File: config.mk
export PLATFORM = asap7
export DESIGN_NAME = serial_alu_seq
export DESIGN_NICKNAME = d
export VERILOG_FILES = /design/src/rtl/serial_alu_seq.sv
export SDC_FILE = /design/constraint.sdc
export NUM_CORES = 1
export LEC_CHECK = 0
export ABC_AREA = 1
export BUFFER_PORTS_ARGS = -buffer_cell BUFx2_ASAP7_75t_R
export CAP_MARGIN = 40
export CORE_MARGIN = 1
export CORE_UTILIZATION = 55
export CORNER = BC
export DETAILED_ROUTE_END_ITERATION = 8
export PLACE_DENSITY = 0.86
export SLEW_MARGIN = 20
export SYNTH_ARGS = -nofsm -noshare
export SYNTH_HDL_FRONTEND = slang
export SYNTH_SLANG_ARGS = --single-unit
export TNS_END_PERCENT = 5
File: constraint.sdc
# times in ps, capacitances in fF
create_clock -name clk -period 370 [get_ports clk]
set_clock_uncertainty 5 [all_clocks]
set_input_delay 37 -clock clk [delete_from_list [all_inputs] [get_ports clk]]
set_output_delay 37 -clock clk [all_outputs]
set_load 1 [all_outputs]
File: src/rtl/serial_alu_seq.sv
// Bit-serial ALU: one result bit per cycle through a single 1-bit slice; define SERIAL_ALU_SLT_EN to add SLT (0111).
// Latency: done pulses WIDTH+1 cycles after the accepting start (WIDTH RUN cycles, then one DONE cycle).
// Backpressure: none; start is taken only in IDLE, and the busy output tells the requester when it will be ignored.
module serial_alu_seq #(
   parameter int WIDTH = 8
) (
   input  logic             clk,
   input  logic             rst_n,
   input  logic             start,
   input  logic [3:0]       alu_ctl,
   input  logic [WIDTH-1:0] a_in,
   input  logic [WIDTH-1:0] b_in,
   output logic             busy,
   output logic             done,
   output logic [WIDTH-1:0] result,
   output logic             zero,
   output logic             carry_out,
   output logic             overflow,
   output logic             illegal
);

   localparam int CW = $clog2(WIDTH);
   localparam logic [CW-1:0] CNT_LAST = CW'(WIDTH - 1);

   localparam logic [1:0] OP_AND = 2'd0;
   localparam logic [1:0] OP_OR  = 2'd1;
   localparam logic [1:0] OP_SUM = 2'd2;
   localparam logic [1:0] OP_XOR = 2'd3;

   typedef enum logic [1:0] {S_IDLE, S_RUN, S_DONE} state_t;

   state_t           state_q, state_d;
   logic [CW-1:0]    cnt_q, cnt_d;
   logic             carry_q, carry_d;
   logic [WIDTH-1:0] a_q, a_d;
   logic [WIDTH-1:0] b_q, b_d;
   logic             ainv_q, ainv_d;
   logic             binv_q, binv_d;
   logic [1:0]       op_q, op_d;
   logic             arith_q, arith_d;
   logic             ill_q, ill_d;
   logic             slt_q, slt_d;
   logic [WIDTH-1:0] result_q, result_d;
   logic             zero_q, zero_d;
   logic             cout_q, cout_d;
   logic             ovf_q, ovf_d;
   logic             illegal_q, illegal_d;

   logic a_bit, b_bit, bit_res, c_next;

   // The single 1-bit slice, fed by the operand bit selected by the counter.
   always_comb begin
      a_bit  = a_q[cnt_q] ^ ainv_q;
      b_bit  = b_q[cnt_q] ^ binv_q;
      c_next = (a_bit & b_bit) | (carry_q & (a_bit ^ b_bit));
      case (op_q)
         OP_AND:  bit_res = a_bit & b_bit;
         OP_OR:   bit_res = a_bit | b_bit;
         OP_SUM:  bit_res = a_bit ^ b_bit ^ carry_q;
         default: bit_res = a_bit ^ b_bit;
      endcase
   end

   always_comb begin
      state_d   = state_q;
      cnt_d     = cnt_q;
      carry_d   = carry_q;
      a_d       = a_q;
      b_d       = b_q;
      ainv_d    = ainv_q;
      binv_d    = binv_q;
      op_d      = op_q;
      arith_d   = arith_q;
      ill_d     = ill_q;
      slt_d     = slt_q;
      result_d  = result_q;
      zero_d    = zero_q;
      cout_d    = cout_q;
      ovf_d     = ovf_q;
      illegal_d = illegal_q;

      case (state_q)
         S_IDLE: begin
            if (start) begin
               state_d   = S_RUN;
               cnt_d     = '0;
               a_d       = a_in;
               b_d       = b_in;
               ainv_d    = 1'b0;
               binv_d    = 1'b0;
               op_d      = OP_AND;
               carry_d   = 1'b0;
               arith_d   = 1'b0;
               ill_d     = 1'b0;
               slt_d     = 1'b0;
               illegal_d = 1'b0;
               cout_d    = 1'b0;
               ovf_d     = 1'b0;
               case (alu_ctl)
                  4'b0000: op_d = OP_AND;
                  4'b0001: op_d = OP_OR;
                  4'b0011: op_d = OP_XOR;
                  4'b0010: begin
                     op_d    = OP_SUM;
                     arith_d = 1'b1;
                  end
                  4'b0110: begin
                     op_d    = OP_SUM;
                     binv_d  = 1'b1;
                     carry_d = 1'b1;
                     arith_d = 1'b1;
                  end
                  4'b1100: begin
                     ainv_d = 1'b1;
                     binv_d = 1'b1;
                  end
`ifdef SERIAL_ALU_SLT_EN
                  4'b0111: begin
                     op_d    = OP_SUM;
                     binv_d  = 1'b1;
                     carry_d = 1'b1;
                     slt_d   = 1'b1;
                  end
`endif
                  default: ill_d = 1'b1;
               endcase
            end
         end

         S_RUN: begin
            result_d[cnt_q] = bit_res;
            carry_d         = c_next;
            if (cnt_q == CNT_LAST) begin
               state_d = S_DONE;
               cout_d  = arith_q & c_next;
               ovf_d   = arith_q & (carry_q ^ c_next);
               // SLT: sign of the true difference is the difference MSB corrected by overflow.
               if (slt_q) begin
                  result_d    = '0;
                  result_d[0] = bit_res ^ carry_q ^ c_next;
               end
               if (ill_q) begin
                  result_d  = '0;
                  illegal_d = 1'b1;
               end
               zero_d = (result_d == '0);
            end else begin
               cnt_d = cnt_q + 1'b1;
            end
         end

         S_DONE:  state_d = S_IDLE;
         default: state_d = S_IDLE;
      endcase
   end

   always_ff @(posedge clk or negedge rst_n) begin
      if (!rst_n) begin
         state_q   <= S_IDLE;
         cnt_q     <= '0;
         carry_q   <= 1'b0;
         a_q       <= '0;
         b_q       <= '0;
         ainv_q    <= 1'b0;
         binv_q    <= 1'b0;
         op_q      <= OP_AND;
         arith_q   <= 1'b0;
         ill_q     <= 1'b0;
         slt_q     <= 1'b0;
         result_q  <= '0;
         zero_q    <= 1'b0;
         cout_q    <= 1'b0;
         ovf_q     <= 1'b0;
         illegal_q <= 1'b0;
      end else begin
         state_q   <= state_d;
         cnt_q     <= cnt_d;
         carry_q   <= carry_d;
         a_q       <= a_d;
         b_q       <= b_d;
         ainv_q    <= ainv_d;
         binv_q    <= binv_d;
         op_q      <= op_d;
         arith_q   <= arith_d;
         ill_q     <= ill_d;
         slt_q     <= slt_d;
         result_q  <= result_d;
         zero_q    <= zero_d;
         cout_q    <= cout_d;
         ovf_q     <= ovf_d;
         illegal_q <= illegal_d;
      end
   end

   assign busy      = (state_q != S_IDLE);
   assign done      = (state_q == S_DONE);
   assign result    = result_q;
   assign zero      = zero_q;
   assign carry_out = cout_q;
   assign overflow  = ovf_q;
   assign illegal   = illegal_q;

endmodule

# Yosys cells after proc, flatten, opt, wreduce, memory -nomap -nowiden
# Index checks and enable logic that the tools add are counted.
# totals
output_inout_bits	14
input_bits	23
mem_bits_ro	0
latchBits	0
reg_bits	40
mem_count	0
word_cells	94
ramBits	0
# classes
add_sub_neg	1
order_cmp	2
mux	34
eq_ne	14
n_mul	0
n_reduce_logical	17
n_div	0
n_shift	0
bitwise_logic	11
# op_table
operator	count
8-bit 2-to-1 mux	4
1-bit 2-to-1 mux	14
8-bit bitwise mux	1
4-bit by 2-bit equality test with 1-bit output, second input constant	2
8-bit zero test	1
2-bit != test, second input constant	4
1-bit one-hot mux with 2 select lines	4
2-bit AND reduction	4
1-bit binary-select mux with 3-bit select	2
3-bit 2-to-1 mux	2
2-bit one-hot mux with 3 select lines	1
3-bit one-hot mux with 2 select lines	1
3-bit AND reduction	2
6-bit OR reduction	1
1-bit XOR	5
1-bit AND	4
2-bit by 1-bit equality test with 1-bit output, second input constant	2
2-bit equality test, second input constant	2
4-bit by 1-bit equality test with 1-bit output, second input constant	1
4-bit by 3-bit equality test with 1-bit output, second input constant	1
4-bit equality test, second input constant	1
2-bit zero test	2
4-bit zero test	1
3-bit by 4-bit less-than comparator with 1-bit output, second input constant	1
12 further kinds	16

# Depth between registers and ports, before layout
# Gate-level depths: netlist of the first run.
# logic_depth
depth_word	11
depth_mapped	16
mapped_depth_nobuf	16

# Worst setup path before layout of the first run
# OpenSTA, ideal clock, no wires.
# synth_timing
path_type	register to register
start	register cnt_q[0]
end	register zero_q (netlist: zero)
stages_incl_launch_ff	17
path_buffers	1
synth_period_minus_slack_ps	299.6
t_required_ps	358.9
setup_ps	6.1
path_slack_ps	70.4
arrival_ps	288.5
cell_sequence	DFFASRHQNx1 BUFx12f NOR2x2 INVx2 AOI21x1 OAI21x1 AOI21x1 NOR2x2 FAx1 OAI21x1 NAND2x1 NAND2x2 AOI21x1 NAND2x1 NOR2x1 NAND2x1 AOI21x1
# synth_between
elab_chain_len	11
elab_cells_between_ends	23
classes_between	2 x order compare; 1 x eq/ne; 11 x mux; 6 x bitwise; 3 x reduce/logical
# synth_lines
element	line	source
start: declaration	33	logic [CW-1:0] cnt_q, cnt_d;
start signal: assignment	177	cnt_q <= cnt_d;
1-bit binary-select mux with 3-bit select (on tied branches)	53, 54	
1-bit 2-to-1 mux (on tied branches)	53, 54	
1-bit XOR (on tied branches)	53, 54	
1-bit XOR	55, 59, 60	
1-bit XOR	59	OP_SUM: bit_res = a_bit ^ b_bit ^ carry_q;
1-bit one-hot mux with 3 select lines	56	case (op_q)
8-bit bitwise mux	131	result_d[cnt_q] = bit_res;
8-bit 2-to-1 mux	142	if (ill_q) begin
8-bit 2-to-1 mux	133	if (cnt_q == CNT_LAST) begin
8-bit 2-to-1 mux	82	case (state_q)
8-bit zero test	146	zero_d = (result_d == '0);
end signal: assignment	188	zero_q <= zero_d;
end: declaration	44	logic zero_q, zero_d;
# Several ways; a longest one is shown, not always the timed one. The select of a mux whose other input is x is not followed.
# A chain may end at the register's enable or synchronous reset.

# Worst setup path in the final report of the first run
# Same ends and word-level chain as after synthesis.

==> flow_summary.yaml, run 1 <==
timing:
  slew_viol_final: 0
  setup_viol: 0
  hold_slack_ps: 1.81
  hold_violations: 0
  relSlewSlack_pct: 60.7
  fin_crit_sh_pct: 92.1
  tns_ps: 0
  rsz0062_at_grt: "no"
  fmax_ghz: 2.94
  tightest_slew_ps: 126
  fin_crit_ps: 341
  layout_setup_ws_ps: 29.4
detailed_routing:
  wl_m2_um: 214
  remaining_drc_errors: 0
  drtPass1Iterations: 4
  ant_nets: 0
  drt_iter0_drc: 44
  wl_per_cell_um: 1.50
  wl_m3_um: 334
  drt_wl_total_um: 635
  m4_length_um: 56
  viasPerCell: 6.08
  vias: 2577
global_route:
  grt_usage_pct: 7.66
  grt_overflow: 0
  grt_pass1_vias: 2476
  grt_pass1_wl_mm: 1.09
  grt_max_degree: 41
power:
  power_leakage_nw: 20.0
  pwr_density_cell_mw_per_mm2: 26800
  vdd_drop_max_mv: 6.30
  power_mw: 1.18
cells_and_area:
  nets: 387
  stdcell_count: 424
  final_cell_area_sq_um: 44.2
  areaGrowthSynthToFinish_pct: 17.0
  layout_common_cells: "NOR2x1, BUFx2, INVx1, DFFASRHQNx1, TIEHIx1"
  drive_gt1_share_pct: 22.8
  nFillCells: 375
  utilization_pct: 66.4
  n_antenna_cell: 0
setup_path:
  worstPathMaxFanout: 16
  cp_common_cell: "AOI21x1"
  critical-path-slowest-cell: "DFFASRHQNx1"
  critPathMaxStageDelay_ps: 65
  path_class: "register to register"
  critPathLaunchType: "register"
  path_buf_inv: 2
  arrival_ps: 373
  path_cells: "BUFx6f -> NOR2x2 -> INVx2 -> AOI21x1 -> OAI21x1 -> AOI21x1 -> NOR2x2 -> FAx1 -> OAI21x1 -> NAND2x1 -> NAND2x2 -> AOI21x1 -> NAND2x1 -> NOR2x1 -> NAND2x1 -> AOI21x1"
  end_kind: "register"
  required_ps: 402
  cp_top_family: "simple AND/OR/NAND/NOR gates"
cts:
  cts_tree: "built"
  htreeDepth: 2
  cts_made_buffers: 5
  cts.clk_slew.worst_paths_ps: 28
  cts_buffer_depth: 2
  clkSinkCount: 40
  clock_latency_ps: 40
  cts_root_buf: "BUFx2"
  cts_resized: 0
placement:
  gp_congestion: 0.545
  pre_cts_slack_ps: 37.5
  io_buffers: 36
  place_hpwl_um: 499
  dp.cells: 412
  place_area_sq_um: 43.1
logic_synthesis:
  synth_compound_area_share_pct: 23.8
  ys_warn_count: 1
  ys_seq_elements: 40
  yosys_most_used_dff: "DFFASRHQNx1"
  synth_area_sq_um: 37.7
  post_synth.cell_area_avg_sq_um: 0.133
  synthSimpleGateAreaFrac_pct: 25.8
  synth_cell_types: 28
  synth-xor-area-share_pct: 0.425
  synthCells: 284
  synth-async-reset-ratio_pct: 100
  seq_area_frac_synth_pct: 40.2
  synth_fa_ha_area_share_pct: 0.541
  synth_comb_area_leader: "simple AND/OR/NAND/NOR gates"
floorplan:
  row_count: 30
  die_area_sq_um: 106
  die_y_um: 10.3
  io_pins: 37
  core_sq_um: 66.5
  die_w_um: 10.3
  initial_utilization_pct: 56.8
status:
  status: "finished clean"
min_path:
  hp-class: "input pin to register"
job:
  maxCapViolations: 0
worst reg2reg max path: cells and delay by family (launching register included):
kind | cells | stage delay (ps)
DFF | 1 | 65
and+or+nand+nor | 7 | 105
adders and majority gates | 1 | 50
AOI/OAI and AO/OA | 6 | 77
buffers and inverters | 2 | 38
final timing paths:
| kind | slack [ps] | cells past startpoint | from | end |
|---|---|---|---|---|
| worst max-delay path | 29 | 16 | cnt_q[0]$_DFFE_PN0P_ | zero$_DFFE_PN0P_ |
| worst min-delay path | 2 | 2 | a_in[3] | a_q[3]$_DFFE_PN0P_ |
| worst max register to register | 29 | 16 | cnt_q[0]$_DFFE_PN0P_ | zero$_DFFE_PN0P_ |
| worst min register to register | 33 | 1 | carry_out$_DFFE_PN0P_ | carry_out$_DFFE_PN0P_ |
| max in group asynchronous | 320 | 1 | rst_n | cnt_q[2]$_DFFE_PN0P_ |
| min in group asynchronous | 11 | 1 | rst_n | state_q[0]$_DFFE_PN0P_ |
layer usage:
layer	vias to the layer above	part of all wire, %	track usage [%]
M1	1020	-	-
M2	1369	34	16.7
M3	160	53	15.9
M4	28	8.8	1.76
M5	0	4.6	2.88
M6	0	0	0
M7	-	0	0
cells by family after synthesis:
logic type | Yosys count
buffers and inverters | 61
other | 1
adders and majority gates | 1
and+or+nand+nor | 99
xor gates and xnor gates | 1
AOI/OAI and AO/OA | 81
DFF | 40
power breakdown:
part	internal (mW)	switching [mW]
combinational	0.278	0.456
clock	0.0416	0.0540
sequential	0.263	0.0886
sequential cells by signal (all words and copies together), names as in the netlist:
| signal | count |
|---|---|
| a_q | 8 |
| ainv_q | 1 |
| arith_q | 1 |
| b_q | 8 |
| binv_q | 1 |
| carry_out | 1 |
| carry_q | 1 |
| cnt_q | 3 |
| ill_q | 1 |
| illegal | 1 |
| op_q | 2 |
| overflow | 1 |
| result | 8 |
| state_q | 2 |
| zero | 1 |
synth_stat cells (2+ instances only):
| library cell | n | area (sq um) |
|---|---|---|
| INVx1 | 40 | 1.75 |
| BUFx4f | 2 | 0.233 |
| AO32x1 | 2 | 0.233 |
| AOI21x1 | 27 | 3.15 |
| NOR2x1 | 46 | 4.02 |
| OAI22x1 | 8 | 1.17 |
| OAI21x1 | 15 | 1.75 |
| DFFASRHQNx1 | 40 | 15.2 |
| INVx2 | 9 | 0.525 |
| BUFx2 | 7 | 0.510 |
| OR4x1 | 3 | 0.306 |
| NAND2x1 | 21 | 1.84 |
| OA21x2 | 4 | 0.408 |
| NOR2x2 | 10 | 1.46 |
| AND2x2 | 5 | 0.437 |
| AND3x1 | 7 | 0.612 |
| AO21x1 | 23 | 2.01 |
| NAND3x1 | 5 | 0.802 |
timing repair:
| item | in CTS | in global routing |
|---|---|---|
| hold endpoints to repair | 0 | 4 |
| setup endpoints to repair | 0 | 0 |
| hold buffers | 0 | 4 |
| setup buffers | 0 | 0 |
layout make-up:
cell class,instances,area [sq um],share of cell area (%)
clock buffers,7,0.671,1.52
repair buffers,44,3.32,7.53
flip-flops and latches,40,15.2,34.3
well taps,60,1.75,3.96
tie cells,40,1.75,3.96
multi-input cells,182,19.1,43.2
clock inverters,1,0.0729,0.165
inverters,50,2.35,5.32
No activity file was read; power rests on OpenSTA's default activity.
==> run 2, diff against run 1 <==
CORE_UTILIZATION = 36   (was 55)
PLACE_DENSITY = 0.64   (was 0.86)
==> flow_summary.yaml, run 2 (synthesis results as in run 1) <==
floorplan:
  die_y_um: 12.2
  die_area_sq_um: 150
  core_sq_um: 102
  die_w_um: 12.2
  io_pins: 37
  row_count: 37
  initial_utilization_pct: 37.0
timing:
  fmax_ghz: 3.04
  layout_setup_ws_ps: 40.8
  hold_violations: 0
  tightest_slew_ps: 133
  slew_viol_final: 0
  hold_slack_ps: 3.49
  rsz0062_at_grt: "no"
  setup_viol: 0
  fin_crit_ps: 329
  tns_ps: 0
  fin_crit_sh_pct: 89.0
  relSlewSlack_pct: 58.4
power:
  vdd_drop_max_mv: 6.39
  pwr_density_cell_mw_per_mm2: 26100
  power_leakage_nw: 19.5
detailed_routing:
  vias: 2460
  drtPass1Iterations: 3
  wl_per_cell_um: 1.54
  viasPerCell: 5.69
  ant_nets: 0
  remaining_drc_errors: 0
  drt_wl_total_um: 664
  drt_iter0_drc: 64
setup_path:
  arrival_ps: 358
  end_kind: "register"
  critPathLaunchType: "register"
  worstPathMaxFanout: 11
  required_ps: 399
  path_class: "register to register"
global_route:
  grt_usage_pct: 5.77
  grt_pass1_wl_mm: 1.12
  grt_max_degree: 41
  grt_overflow: 0
  grt_pass1_vias: 2401
cells_and_area:
  areaGrowthSynthToFinish_pct: 16.4
  mostFrequentLayoutCell: "NOR2x1"
  nets: 384
  layout_common_cells: "NOR2x1, BUFx2, INVx1, DFFASRHQNx1, TIEHIx1"
  n_antenna_cell: 0
  nFillCells: 564
  drive_gt1_share_pct: 21.5
cts:
  cts_resized: 0
  cts_root_buf: "BUFx2"
  cts_hold_buffers: 0
  cts_made_buffers: 5
  cts_buffer_depth: 2
  cts_tree: "built"
  clkSinkCount: 40
  htreeDepth: 2
  clock_latency_ps: 38
  postCtsSetupBuffers: 0
  cts.clk_slew.worst_paths_ps: 25
placement:
  io_buffers: 36
  pre_cts_slack_ps: 44.6
  place_hpwl_um: 522
  gp_congestion: 0.530
job:
  maxCapViolations: 0
status:
  status: "finished clean"
min_path:
  hp-class: "input pin to register"
==> run 2: critical path, stage by stage, from the launching register on <==
cell	delay, ps
DFFASRHQNx1	54
BUFx3	32
NOR2x2	15
INVx2	6
AOI21x1	10
OAI21x1	14
AOI21x1	15
NOR2x2	15
FAx1	49
OAI21x1	15
NAND2x1	11
NAND2x2	21
AOI21x1	14
NAND2x1	14
NOR2x1	11
NAND2x1	11
AOI21x1	7
==> run 2: final timing paths <==
path	start	endpoint	slack [ps]	depth (start not counted)
max	cnt_q[0]$_DFFE_PN0P_	zero$_DFFE_PN0P_	41	16
min	b_in[4]	b_q[4]$_DFFE_PN0P_	3	2
max reg2reg	cnt_q[0]$_DFFE_PN0P_	zero$_DFFE_PN0P_	41	16
min reg2reg	carry_out$_DFFE_PN0P_	carry_out$_DFFE_PN0P_	34	1
max in group asynchronous	rst_n	carry_q$_DFFE_PN0P_	318	1
min in group asynchronous	rst_n	a_q[6]$_DFFE_PN0P_	13	1
==> run 2: final cells by class <==
| class | count | area, sq um | area share, % |
|---|---|---|---|
| repair buffers | 41 | 3.06 | 6.97 |
| flip-flops and latches | 40 | 15.2 | 34.5 |
| multi-input cells | 182 | 19.1 | 43.4 |
| inverters | 50 | 2.35 | 5.34 |
| tie cells | 40 | 1.75 | 3.98 |
| clock buffers | 5 | 0.365 | 0.830 |
| well taps | 74 | 2.16 | 4.91 |
==> run 2: report_power, final <==
part | internal [mW] | switching (mW)
Clock | 0.0185 | 0.0480
Combinational | 0.278 | 0.448
Sequential | 0.263 | 0.0889
==> run 2: per-layer routing <==
metal  track usage (%)  wire length, um  vias to the layer above
M1                   -                -                     1011
M2                13.9              281                     1341
M3                10.9              320                       86
M4                1.71               40                       22
M5                1.74               21                        0
M6                   0                0                        0
M7                   0                0                        -
==> run 2: per-stage QoR <==
| step | power [mW] | instance area (sq um) | std cells | util, % |
|---|---|---|---|---|
| floorplan | 1.01 | 39.4 | 323 | - |
| global placement | 1.08 | 43.6 | 427 | 42.7 |
| detailed placement | 1.09 | 43.6 | 427 | 42.7 |
| CTS | 1.16 | 43.9 | 432 | 43.1 |
| global route | 1.20 | 43.9 | 432 | 43.1 |
| finish | 1.14 | 43.9 | 432 | 43.1 |
==> run 3, diff against run 2 <==
ABC_AREA = default   (was 1)
GPL_ROUTABILITY_DRIVEN = 0   (was default)
clock period = 410 ps   (was 370 ps; I/O delays follow)
==> flow_summary.yaml, run 3 <==
status:
  status: "finished clean"
power:
  vdd_drop_max_mv: 6.74
  power_leakage_nw: 19.4
  pwr_density_cell_mw_per_mm2: 23200
setup_path:
  r2r-end: "zero$_DFFE_PN0P_"
  reg2reg_from: "cnt_q[1]$_DFFE_PN0P_"
  cp_top_family: "compound AO/OA/AOI/OAI gates"
  critPathLaunchType: "register"
  path_buf_inv: 2
  rr_worst_depth: 12
  critPathMaxStageDelay_ps: 76
  required_ps: 444
  critical-path-slowest-cell: "DFFASRHQNx1"
  r2r_setup_slack_ps: 33
  worstPathMaxFanout: 14
  path_class: "register to register"
  arrival_ps: 411
  path_cells: "INVx1 -> AND2x2 -> AO221x1 -> OA21x2 -> OR2x2 -> INVx1 -> FAx1 -> OR3x1 -> AND3x1 -> AO33x2 -> OA211x2 -> OA21x2"
  end_kind: "register"
logic_synthesis:
  synthCells: 253
  yosysMostFrequentCell: "DFFASRHQNx1"
  synth-async-reset-ratio_pct: 100
  seq_area_frac_synth_pct: 43.3
  synthTopCellsByArea: "DFFASRHQNx1, AO21x1, NOR2x1"
  synth_area_sq_um: 35.0
  post_synth.cell_area_avg_sq_um: 0.138
  ys_warn_count: 1
  netlist.top_cell.by_area: "DFFASRHQNx1"
  synth_cell_types: 36
  yosys_most_used_dff: "DFFASRHQNx1"
  netlist.area_leader.share_pct: 43.3
  synth.top_cells.by_count: "DFFASRHQNx1, AO21x1, INVx1, NOR2x1, AND2x2"
  ys_seq_elements: 40
detailed_routing:
  drtPass1Iterations: 3
  drt_iter0_drc: 45
  vias: 2529
  viasPerCell: 6.31
  remaining_drc_errors: 0
  wl_per_cell_um: 1.70
  ant_nets: 0
  drt_wl_total_um: 680
timing:
  tightest_slew_ps: 132
  slew_viol_final: 0
  fmax_ghz: 2.65
  hold_violations: 0
  fin_crit_ps: 377
  relSlewSlack_pct: 58.8
  rsz0062_at_grt: "no"
  layout_setup_ws_ps: 33.1
  fin_crit_sh_pct: 91.9
  tns_ps: 0
  setup_viol: 0
floorplan:
  die_w_um: 11.9
  row_count: 36
  core_sq_um: 95.5
  die_area_sq_um: 141
  io_pins: 37
  initial_utilization_pct: 36.7
  die_y_um: 11.9
global_route:
  grt_pass1_wl_mm: 1.11
  grt_max_degree: 41
  grt_pass1_vias: 2341
  grt_overflow: 0
  grt_usage_pct: 6.05
placement:
  place_hpwl_um: 520
  io_buffers: 36
  pre_cts_slack_ps: 39.7
cts:
  cts_tree: "built"
  clkSinkCount: 40
  cts_resized: 0
  cts_hold_buffers: 0
  postCtsSetupBuffers: 0
  htreeDepth: 2
  cts_root_buf: "BUFx2"
  cts_buffer_depth: 2
  clock_latency_ps: 41
  cts.clk_slew.worst_paths_ps: 30
  cts_made_buffers: 5
min_path:
  hold_path_depth: 2
  hp-start: "a_in[4]"
  hp-class: "input pin to register"
  min_to: "a_q[4]$_DFFE_PN0P_"
cells_and_area:
  layout_common_cells: "BUFx2, DFFASRHQNx1, TIEHIx1"
  nets: 352
  drive_gt1_share_pct: 28.9
  n_antenna_cell: 0
  nFillCells: 523
  mostFrequentLayoutCell: "BUFx2"
  areaGrowthSynthToFinish_pct: 18.3
job:
  maxCapViolations: 0
==> run 3: layout make-up <==
cell class,instances,area (sq um),share of cell area (%)
Sequential cell,40,15.2,36.6
Tap cell,72,2.10,5.07
Clock buffer,6,0.539,1.30
Tie cell,40,1.75,4.22
Clock inverter,2,0.175,0.422
Multi-Input combinational cell,169,17.3,41.8
Inverter,32,1.43,3.45
Timing Repair Buffer,40,2.97,7.18
==> run 3: how the worst max path moves through the flow <==
stage	start	to	slack (ps)	cells after the start
after floorplan	cnt_q[1]$_DFFE_PN0P_	zero$_DFFE_PN0P_	72	12
after global placement	cnt_q[1]$_DFFE_PN0P_	zero$_DFFE_PN0P_	46	12
after detailed placement	cnt_q[1]$_DFFE_PN0P_	zero$_DFFE_PN0P_	40	12
after CTS	cnt_q[1]$_DFFE_PN0P_	zero$_DFFE_PN0P_	35	12
after global routing	cnt_q[1]$_DFFE_PN0P_	zero$_DFFE_PN0P_	24	12
final	cnt_q[1]$_DFFE_PN0P_	zero$_DFFE_PN0P_	33	12
==> run 3: cell families after synthesis <==
kind of cell    after synthesis  synth area share, %
simple gates                 92                 24.9
compound gates               74                 23.0
buf+inv                      43                 7.16
flops                        40                 43.3
xor+xnor                      2                0.916
fa+ha+maj                     1                0.583
other cells                   1                0.125
==> run 3: metal layers <==
metal	part of all wire [%]	wire (um)	vias to the layer above	GRT usage [%]
M3	48	325	121	11.6
M6	0	0	0	0
M2	42	284	1406	14.5
M5	2.6	18	0	1.42
M1	-	-	982	-
M7	0	0	-	0
M4	7.6	52	20	2.12
==> run 3: stage by stage <==
step	area (sq um)	util, %	total power, mW	hold slack (ps)	cells
3_5_place_dp	40.7	42.6	0.882	33.2	393
3_3_place_gp	40.7	42.6	0.879	33.3	393
2_1_floorplan	36.7	-	0.815	19.1	292
6_report	41.4	43.4	0.962	4.14	401
5_1_grt	41.4	43.4	0.998	2.07	401
4_1_cts	41.4	43.4	0.965	3.84	401
==> run 3: power breakdown <==
part | total, mW | switching (mW) | internal, mW | leakage [nW]
clock network | 0.0843 | 0.0532 | 0.0312 | 0.500
logic | 0.588 | 0.300 | 0.288 | 14.4
registers | 0.290 | 0.0602 | 0.230 | 4.46
